===== src/rtl/hazard_ctrl.sv =====
// Hazard and stall controller for the 5-stage core: load-use / branch-in-ID
// interlocks, taken-branch IF/ID flush, data-memory freeze and perf counters.
module hazard_ctrl #(
  parameter int CNT_W = 32
) (
  input  logic             clk_i,
  input  logic             rst_i,
  input  logic             start_i,
  input  logic [4:0]       RS1Addr_ID,
  input  logic [4:0]       RS2Addr_ID,
  input  logic             UseRS1_ID,
  input  logic             UseRS2_ID,
  input  logic             Branch_ID,
  input  logic             BranchTaken_ID,
  input  logic [4:0]       RDAddr_EX,
  input  logic             RegWrite_EX,
  input  logic             MemRead_EX,
  input  logic [4:0]       RDAddr_MEM,
  input  logic             MemRead_MEM,
  input  logic             MemReq_MEM,
  input  logic             MemAck_i,
  output logic             PCWrite_o,
  output logic             IFIDWrite_o,
  output logic             IFIDFlush_o,
  output logic             IDEXBubble_o,
  output logic             Freeze_o,
  output logic [CNT_W-1:0] StallCount_o,
  output logic [CNT_W-1:0] FlushCount_o
);

  // state    | meaning
  // S_OFF    | core not running, all controls low, counters held
  // S_RUN    | normal operation, hazards resolved every cycle
  // S_MEM_WAIT | data-memory access outstanding, waiting for MemAck_i
  typedef enum logic [1:0] {
    S_OFF      = 2'd0,
    S_RUN      = 2'd1,
    S_MEM_WAIT = 2'd2
  } state_t;

  localparam logic [CNT_W-1:0] CNT_MAX = {CNT_W{1'b1}};

  state_t r_state;
  state_t w_state_nxt;

  logic w_active;
  logic w_mem_pending;
  logic w_freeze;
  logic w_match_ex;
  logic w_match_mem;
  logic w_load_use;
  logic w_br_alu;
  logic w_br_load;
  logic w_data_stall;
  logic w_stall_cycle;

  logic [CNT_W-1:0] r_stall_cnt;
  logic [CNT_W-1:0] r_flush_cnt;

  assign w_active      = (r_state != S_OFF);
  assign w_mem_pending = MemReq_MEM && !MemAck_i;
  assign w_freeze      = w_active && w_mem_pending;

  assign w_match_ex  = (RDAddr_EX != 5'd0) &&
                       ((UseRS1_ID && (RDAddr_EX == RS1Addr_ID)) ||
                        (UseRS2_ID && (RDAddr_EX == RS2Addr_ID)));
  assign w_match_mem = (RDAddr_MEM != 5'd0) &&
                       ((UseRS1_ID && (RDAddr_MEM == RS1Addr_ID)) ||
                        (UseRS2_ID && (RDAddr_MEM == RS2Addr_ID)));

  assign w_load_use   = MemRead_EX && w_match_ex;
  assign w_br_alu     = Branch_ID && RegWrite_EX && w_match_ex;
  assign w_br_load    = Branch_ID && MemRead_MEM && w_match_mem;
  assign w_data_stall = w_load_use || w_br_alu || w_br_load;

  always_ff @(posedge clk_i) begin
    if (rst_i) begin
      r_state <= S_OFF;
    end else begin
      r_state <= w_state_nxt;
    end
  end

  // start_i is deliberately not looked at in S_MEM_WAIT; a drop is seen back in S_RUN.
  always_comb begin
    w_state_nxt = r_state;
    case (r_state)
      S_OFF: begin
        if (start_i) w_state_nxt = S_RUN;
      end
      S_RUN: begin
        if (w_mem_pending) w_state_nxt = S_MEM_WAIT;
        else if (!start_i) w_state_nxt = S_OFF;
      end
      S_MEM_WAIT: begin
        if (MemAck_i) w_state_nxt = S_RUN;
      end
      default: w_state_nxt = S_OFF;
    endcase
  end

  always_comb begin
    PCWrite_o    = 1'b0;
    IFIDWrite_o  = 1'b0;
    IFIDFlush_o  = 1'b0;
    IDEXBubble_o = 1'b0;
    Freeze_o     = 1'b0;
    if (w_active) begin
      if (w_freeze) begin
        Freeze_o = 1'b1;
      end else if (w_data_stall) begin
        IDEXBubble_o = 1'b1;
      end else begin
        PCWrite_o   = 1'b1;
        IFIDWrite_o = 1'b1;
        IFIDFlush_o = BranchTaken_ID;
      end
    end
  end

  assign w_stall_cycle = w_active && !PCWrite_o;

  always_ff @(posedge clk_i) begin
    if (rst_i) begin
      r_stall_cnt <= '0;
      r_flush_cnt <= '0;
    end else begin
      if (w_stall_cycle && (r_stall_cnt != CNT_MAX)) r_stall_cnt <= r_stall_cnt + 1'b1;
      if (IFIDFlush_o && (r_flush_cnt != CNT_MAX)) r_flush_cnt <= r_flush_cnt + 1'b1;
    end
  end

  assign StallCount_o = r_stall_cnt;
  assign FlushCount_o = r_flush_cnt;

endmodule


===== config.mk =====
export PLATFORM = asap7
export DESIGN_NAME = hazard_ctrl
export DESIGN_NICKNAME = d
export VERILOG_FILES = /design/src/rtl/hazard_ctrl.sv
export SDC_FILE = /design/constraint.sdc
export NUM_CORES = 1
export LEC_CHECK = 0
export BUFFER_PORTS_ARGS = -buffer_cell BUFx4_ASAP7_75t_R
export CAP_MARGIN = 20
export CORE_UTILIZATION = 35
export CORNER = TC
export CTS_BUF_LIST = BUFx8_ASAP7_75t_R
export CTS_CLUSTER_SIZE = 12
export DETAILED_ROUTE_END_ITERATION = 8
export SLEW_MARGIN = 30
export SYNTH_ARGS = -nofsm -noshare
export SYNTH_HDL_FRONTEND = slang
export SYNTH_SLANG_ARGS = --single-unit

===== constraint.sdc =====
# times in ps, capacitances in fF
create_clock -name clk_i -period 530 [get_ports clk_i]
set_clock_uncertainty 5 [all_clocks]
set_input_delay 106 -clock clk_i [delete_from_list [all_inputs] [get_ports clk_i]]
set_output_delay 106 -clock clk_i [all_outputs]
set_load 2 [all_outputs]

# Word level (Yosys, flattened, before mapping)
# Cells that the tools add are included.
# classes
n_mul	0
reduce_logical	27
muxes	16
n_eq_ne	11
n_bitwise	0
magnitude_cmp	0
n_div	0
shifts	0
n_addsub	2
# op_table
op	n
32-bit by 1-bit adder with 32-bit output (second input constant)	2
32-bit inequality test (second input constant)	2
5-bit == test	4
1-bit logical AND	16
1-bit 2-to-1 mux	11
5-bit nonzero test	2
2-bit 2-to-1 mux	4
2-bit one-hot mux with 3 select lines	1
1-bit logical OR	4
2-bit inequality test (second input constant)	2
3-bit inequality test (second input constant)	1
3-bit AND reduction	1
2-bit by 1-bit == test with 1-bit output (second input constant)	1
2-bit == test (second input constant)	1
1-bit logical NOT	2
2-bit logical NOT	1
2-bit nonzero test	1
# totals
n_memories	0
mem_bits_rw	0
register_bits	66
mem_bits_ro	0
latch_bits	0
elab_cells	59

# Longest topological paths before layout
# Gate-level depths: netlist (run 1).
# depth
word_depth	13
depth_mapped	9

# Least setup slack after synthesis (run 1)
# No wires, ideal clock.
# synth_timing
kind	input to output
from	input port RS2Addr_ID[3]
to	output port IFIDFlush_o
path_stages	8
path_buffers	2
slack_ps	85.6
arrival_time_ps	333.4
cell_sequence	XNOR2x2 > AND2x2 > AO32x1 > AO221x1 > BUFx2 > INVx1 > BUFx3 > AND2x2
# synth_between
elab_chain_len	10
# synth_lines
element	line_no	source
start: declaration	10	input logic [4:0] RS2Addr_ID,
5-bit == test	66	(UseRS2_ID && (RDAddr_EX == RS2Addr_ID)));
1-bit logical AND	66	
1-bit logical OR	65	((UseRS1_ID && (RDAddr_EX == RS1Addr_ID)) ||
1-bit logical AND	64	assign w_match_ex = (RDAddr_EX != 5'd0) &&
1-bit logical AND, on equally long branches	71, 72	
1-bit logical OR	74	assign w_data_stall = w_load_use || w_br_alu || w_br_load;
1-bit logical OR *	74	
1-bit 2-to-1 mux *	111	end else if (w_data_stall) begin
1-bit 2-to-1 mux *	109	if (w_freeze) begin
1-bit 2-to-1 mux *	108	if (w_active) begin
end: declaration	24	output logic IFIDFlush_o,
# Mark *: on every way between the ends. The rest lies on a longest branch, timed or not.

# Final worst setup path (run 1)
# layout_timing
from	input port RDAddr_EX[4]
to	output port IFIDFlush_o
# layout_between
elab_chain_len	10
# layout_lines
element	line_no	source
start: declaration	15	input logic [4:0] RDAddr_EX,
5-bit == test, on equally long branches	65, 66	
1-bit logical AND, on equally long branches	65, 66	
1-bit logical OR	65	
1-bit logical AND *	64	
1-bit logical AND, on equally long branches	71, 72	
1-bit logical OR * (2 in a row)	74	
1-bit 2-to-1 mux *	111	
1-bit 2-to-1 mux *	109	
1-bit 2-to-1 mux *	108	
# Marks and branches as above.

==> results of run 1 <==
==> report_power, final <==
group / switching (uW) / internal, uW
clock: 55.3 / 72.2
sequential: 1.02 / 149
combinational: 22.2 / 18.3
==> cells in the final DEF, fill, tap and decap left out, types with 18 or more instances in the layout <==
| cell | n |
|---|---|
| INVx1 | 92 |
| DFFHQNx1 | 66 |
| AND3x1 | 29 |
| OR4x1 | 24 |
| XNOR2x2 | 21 |
| NOR2x1 | 20 |
| AO21x1 | 32 |
| AND4x1 | 18 |
| BUFx4 | 100 |
| OR3x1 | 32 |
==> registers in the layout, indices dropped and copies added (netlist names) <==
| signal | flops |
|---|---|
| FlushCount_o | 32 |
| StallCount_o | 32 |
| r_state | 2 |
==> per-layer routing <==
layer  up-vias  part of all wire (%)  routed length, um
M1        1936                     -                  -
M2        2609                    38                544
M3         265                    49                694
M4          61                   9.5                134
M5           0                   2.9                 41
M6           0                     0                  0
M7           -                     0                  0
==> per-stage QoR <==
stage	hold slack (ps)	power, uW
6_report	52.09	318.3
2_1_floorplan	49.05	184.6
3_5_place_dp	52.35	195.6
4_1_cts	52.51	320.2
3_3_place_gp	51.61	195.2
5_1_grt	53.64	326.7
==> how the worst min path moves through the flow <==
stage	depth (start not counted)	endpoint	from
2_1_floorplan	1	StallCount_o[7]	StallCount_o[7]
3_3_place_gp	1	StallCount_o[7]	StallCount_o[7]
3_5_place_dp	1	StallCount_o[31]	StallCount_o[31]
4_1_cts	1	StallCount_o[31]	StallCount_o[31]
5_1_grt	1	StallCount_o[7]	StallCount_o[7]
6_report	1	StallCount_o[31]	StallCount_o[31]
==> cell families after synthesis <==
family | after synthesis | synth area share [%]
AO/OA/AOI/OAI | 99 | 22.55
XOR/XNOR | 21 | 5.443
buffers and inverters | 120 | 10.44
flip-flops | 66 | 31.10
AND/OR/NAND/NOR | 191 | 30.47
==> worst max-delay path: cells and delay by family <==
family / cells / cell delay (ps)
buffers and inverters: 3 / 82
and+or+nand+nor: 2 / 63
xor gates and xnor gates: 1 / 29
AOI/OAI and AO/OA: 2 / 69
==> cell type report <==
type / instances / area share [%]
Multi-Input combinational cell: 311 / 48.18
Sequential cell: 66 / 25.63
Timing Repair Buffer: 106 / 14.29
Inverter: 90 / 5.261
Tap cell: 96 / 3.727
Clock buffer: 11 / 2.563
Clock inverter: 5 / 0.3494
==> flow_metrics.env, run 1 <==
export IMPL_gp_congestion=0.5324
export IMPL_clk_pin_slew_worst_paths_ps=16
export IMPL_min_path_type="reg -> reg"
export IMPL_synth_flop_cell="DFFHQNx1"
export IMPL_die_h_um=15.30
export IMPL_ys_seq_elements=66
export IMPL_postCtsHoldBufs=0
export IMPL_cts_buffers=9
export IMPL_yosysSeqAreaShare_pct=31.10
export IMPL_status="completed"
export IMPL_gr_total_overflow=0
export IMPL_ys_warn_count=1
export IMPL_vias_per_cell=7.111
export IMPL_cts_max_level=3
export IMPL_drtIter0Drc=102
export IMPL_slew_headroom_pct=39.26
export IMPL_area_growth_pct=21.37
export IMPL_worst_setup_path_type="in -> out"
export IMPL_cp_required_ps=419
export IMPL_crit_end="IFIDFlush_o"
export IMPL_cts_setup_buffers=0
export IMPL_rows=48
export IMPL_clk_insertion_delay_late_ps=53
export IMPL_finalSetupTns_ps=0
export IMPL_synth_nets=529
export IMPL_clk_path_buf_depth=2
export IMPL_yosysTopAreaCellShare_pct=31.10
export IMPL_synth_area_per_cell_um2=0.1245
export IMPL_fillers=891
export IMPL_arrival_ps=353
export IMPL_synth_area_leaders="DFFHQNx1, INVx1, XNOR2x2"
export IMPL_postLayoutCoreUtil_pct=43.80
export IMPL_core_area_um2=171.5
export IMPL_routed_wl_um=1415
export IMPL_io_pins=101
export IMPL_drive_above_1_share_pct=34.47
export IMPL_post_route_worst_setup_slack_ps=66.36
export IMPL_synth_lib_cells_used_distinct=36
export IMPL_placed_area_um2=72.91
export IMPL_critPathMaxFanout=16
export IMPL_fmax_mhz=2157
export IMPL_critPathLaunch="RDAddr_EX[4]"
export IMPL_yosysMostFrequentCell="INVx1"
export IMPL_reg2reg_depth=7
export IMPL_reg2reg_to="FlushCount_o[5]"
export IMPL_grt_pass1_wl_um=2221
export IMPL_die_w_um=15.30
export IMPL_ir_drop_mv=1.296
export IMPL_r2r_setup_slack_ps=87
export IMPL_tightestPinTransition_ps=194.4
export IMPL_drv_cap=0
export IMPL_clock_sinks=66
export IMPL_netlist_area_um2=61.88
export IMPL_rsz0062_at_grt="no"
export IMPL_nets=616
export IMPL_cp_end_kind="primary output"
export IMPL_path_common_cell="BUFx4"
export IMPL_slew_violations=0
export IMPL_power_density_nw_per_um2=4239
export IMPL_dp_cells=669
export IMPL_r2r_start="FlushCount_o[1]"
export IMPL_cts_resized=0
export IMPL_die_area_um2=234.0
export IMPL_dr_pass1_iters=3
export IMPL_root_buffer="BUFx8"
export IMPL_postSynthCellCount=497
export IMPL_max_stage_delay_ps=38
export IMPL_leakagePower_uw=0.07193
export IMPL_async_flop_share_pct=0
export IMPL_vias=4871
export IMPL_min_period_ps=463.6
export IMPL_stdcell_area_um2=75.10
export IMPL_route_detailed_drc=0
export IMPL_grt_usage_pct=7.383
export IMPL_regArea_um2=19.25
export IMPL_io_buffers=100
export IMPL_yosysTopAreaCell="DFFHQNx1"
export IMPL_start_util_pct=36.09
export IMPL_crit_slowest_cell="AO221x2"
export IMPL_dp_hpwl_um=1037
export IMPL_tritoncts="done"
export IMPL_grt_max_degree=70
export IMPL_pre_cts_ws_ps=63.94
export IMPL_post_route_period_util_pct=87.48
export IMPL_antenna_cells=0
export IMPL_use_m3_pct=14.66
export IMPL_stdcell_count=685
export IMPL_routedWlPerCell_um=2.066
export IMPL_multi_input_area_um2=36.19
export IMPL_critPathLaunchType="input pin"
export IMPL_m2_usage_pct=15.76
export IMPL_use_m4_pct=3.352
export IMPL_drtAntennaViolNets=0
export IMPL_hold_viol_final=0
export IMPL_synth_commonest_cells="INVx1, DFFHQNx1, AO21x1, OR3x1, AND3x1"
export IMPL_grt_busiest_layer="M2"
export IMPL_grt_pass1_vias=4696
export IMPL_path_cells="BUFx4 > XNOR2x2 > AND4x1 > AO32x1 > AO221x2 > INVx2 > AND2x2 > BUFx4"
export IMPL_setup_viol=0
(Power assumes the default switching activity.)
==> run 2, diff against run 1 <==
CORE_ASPECT_RATIO = 0.5   (was default)
clock period = 538 ps   (was 530 ps; I/O delays follow)
==> flow_metrics.env, run 2 (synthesized netlist as in run 1, its figures left out) <==
export IMPL_tightestPinTransition_ps=154.8
export IMPL_vias=4799
export IMPL_grt_pass1_wl_um=2169
export IMPL_drive_above_1_share_pct=35.19
export IMPL_drv_cap=0
export IMPL_path_cells="BUFx4 > XNOR2x2 > AND4x1 > AO32x1 > AO221x2 > INVx2 > AND2x2 > BUFx4"
export IMPL_clk_pin_slew_worst_paths_ps=16
export IMPL_root_buffer="BUFx8"
export IMPL_p_switching_uw=83.57
export IMPL_slew_violations=0
export IMPL_gr_total_overflow=0
export IMPL_crit_end="IFIDFlush_o"
export IMPL_gp_congestion=0.5270
export IMPL_dr_pass1_iters=4
export IMPL_finalSetupTns_ps=0
export IMPL_drtAntennaViolNets=0
export IMPL_routed_wl_um=1375
export IMPL_tritoncts="done"
export IMPL_core_area_um2=172.0
export IMPL_arrival_ps=356
export IMPL_use_m3_pct=12.96
export IMPL_status="completed"
export IMPL_drtIter0Drc=59
export IMPL_final_cell_mix="BUFx4, INVx1, DFFHQNx1"
export IMPL_swShare_pct=26.39
export IMPL_post_route_period_util_pct=87.15
export IMPL_slew_headroom_pct=51.63
export IMPL_power_density_nw_per_um2=4246
export IMPL_intPower_uw=233.0
export IMPL_die_area_um2=237.2
export IMPL_worst_setup_path_type="in -> out"
export IMPL_clockPowerShare_pct=40.7
export IMPL_pwr_share_seq_pct=46.6
export IMPL_routedWlPerCell_um=2.086
export IMPL_min_path_type="reg -> reg"
export IMPL_cp_required_ps=425
export IMPL_use_m4_pct=2.992
export IMPL_postLayoutCoreUtil_pct=43.35
export IMPL_cts_setup_buffers=0
export IMPL_leakagePower_uw=0.07253
export IMPL_m2_usage_pct=16.08
export IMPL_crit_slowest_cell="AO221x2"
export IMPL_route_detailed_drc=0
export IMPL_area_growth_pct=20.52
export IMPL_reg2reg_to="FlushCount_o[29]"
export IMPL_cts_resized=0
export IMPL_ir_drop_mv=1.194
export IMPL_grt_pass1_vias=4466
export IMPL_grt_busiest_layer="M2"
export IMPL_path_common_cell="BUFx4"
export IMPL_post_route_worst_setup_slack_ps=69.12
export IMPL_die_h_um=11.40
export IMPL_dp_hpwl_um=988.8
export IMPL_pre_cts_ws_ps=70.56
export IMPL_power_frac_comb_pct=12.7
export IMPL_cts_buffers=9
export IMPL_setup_viol=0
export IMPL_io_pins=101
export IMPL_io_buffers=100
export IMPL_cp_end_kind="primary output"
export IMPL_grt_max_degree=70
export IMPL_nets=618
export IMPL_hold_viol_final=0
export IMPL_max_stage_delay_ps=40
export IMPL_cts_max_level=3
export IMPL_reg2reg_depth=6
export IMPL_postCtsHoldBufs=0
export IMPL_critPathLaunch="RDAddr_EX[4]"
export IMPL_clock_sinks=66
export IMPL_start_util_pct=35.97
export IMPL_min_period_ps=468.9
export IMPL_r2r_setup_slack_ps=118
export IMPL_rows=34
export IMPL_antenna_cells=0
export IMPL_die_w_um=20.80
export IMPL_stdcell_area_um2=74.58
export IMPL_clk_path_buf_depth=2
export IMPL_layout_commonest_cell="BUFx4"
export IMPL_placed_area_um2=72.33
export IMPL_critPathMaxFanout=15
export IMPL_rsz0062_at_grt="no"
export IMPL_clk_insertion_delay_late_ps=54
export IMPL_fmax_mhz=2133
export IMPL_vias_per_cell=7.282
export IMPL_r2r_start="FlushCount_o[1]"
export IMPL_critPathLaunchType="input pin"
export IMPL_grt_usage_pct=6.992
## run 2: cell types whose count changed in the layout (fill, tap and decap cells not counted), sizes merged
cell,delta
INV,+1
BUF,+1
## run 2: worst min path at each step
stage | end | start | slack, ps | cells after the start
finish | FlushCount_o[31] | FlushCount_o[31] | 52 | 1
global route | StallCount_o[4] | StallCount_o[4] | 54 | 1
CTS | StallCount_o[7] | StallCount_o[7] | 52 | 1
detailed placement | StallCount_o[7] | StallCount_o[7] | 52 | 1
global placement | StallCount_o[4] | StallCount_o[4] | 52 | 1
floorplan | StallCount_o[7] | StallCount_o[7] | 49 | 1
## run 2: layout make-up
cell class | count | area (um^2)
Clock buffer | 10 | 1.750
Clock inverter | 6 | 0.4957
Fill cell | 926 | 97.44
Inverter | 90 | 3.951
Multi-Input combinational cell | 311 | 36.19
Sequential cell | 66 | 19.25
Tap cell | 68 | 1.983
Timing Repair Buffer | 108 | 10.96
## run 2: through the flow
stage | cells | hold WS [ps] | power (uW)
floorplan | 497 | 49.05 | 181.9
global placement | 643 | 51.72 | 193.0
detailed placement | 643 | 51.59 | 193.1
CTS | 659 | 52.31 | 318.9
global route | 659 | 53.62 | 324.8
finish | 659 | 52.27 | 316.7
## run 2: metal layers
metal	part of all wire, %	wire [um]
M5	3.9	53
M7	0	0
M6	0	0
M3	46	635
M2	42	575
M4	8.0	110
## run 2: critical path, delay by kind of cell
kind | cells | cell delay [ps]
AO/OA/AOI/OAI | 2 | 71
buffers and inverters | 3 | 81
XOR/XNOR | 1 | 29
AND/OR/NAND/NOR | 2 | 63
## run 2: power groups by stage
| stage | logic, uW | clock network, uW | registers, uW |
|---|---|---|---|
| floorplan | 29.5 | 0 | 152 |
| global placement | 40.5 | 0 | 152 |
| detailed placement | 40.6 | 0 | 152 |
| CTS | 40.7 | 131 | 148 |
| global route | 42.3 | 135 | 148 |
| finish | 40.2 | 129 | 148 |
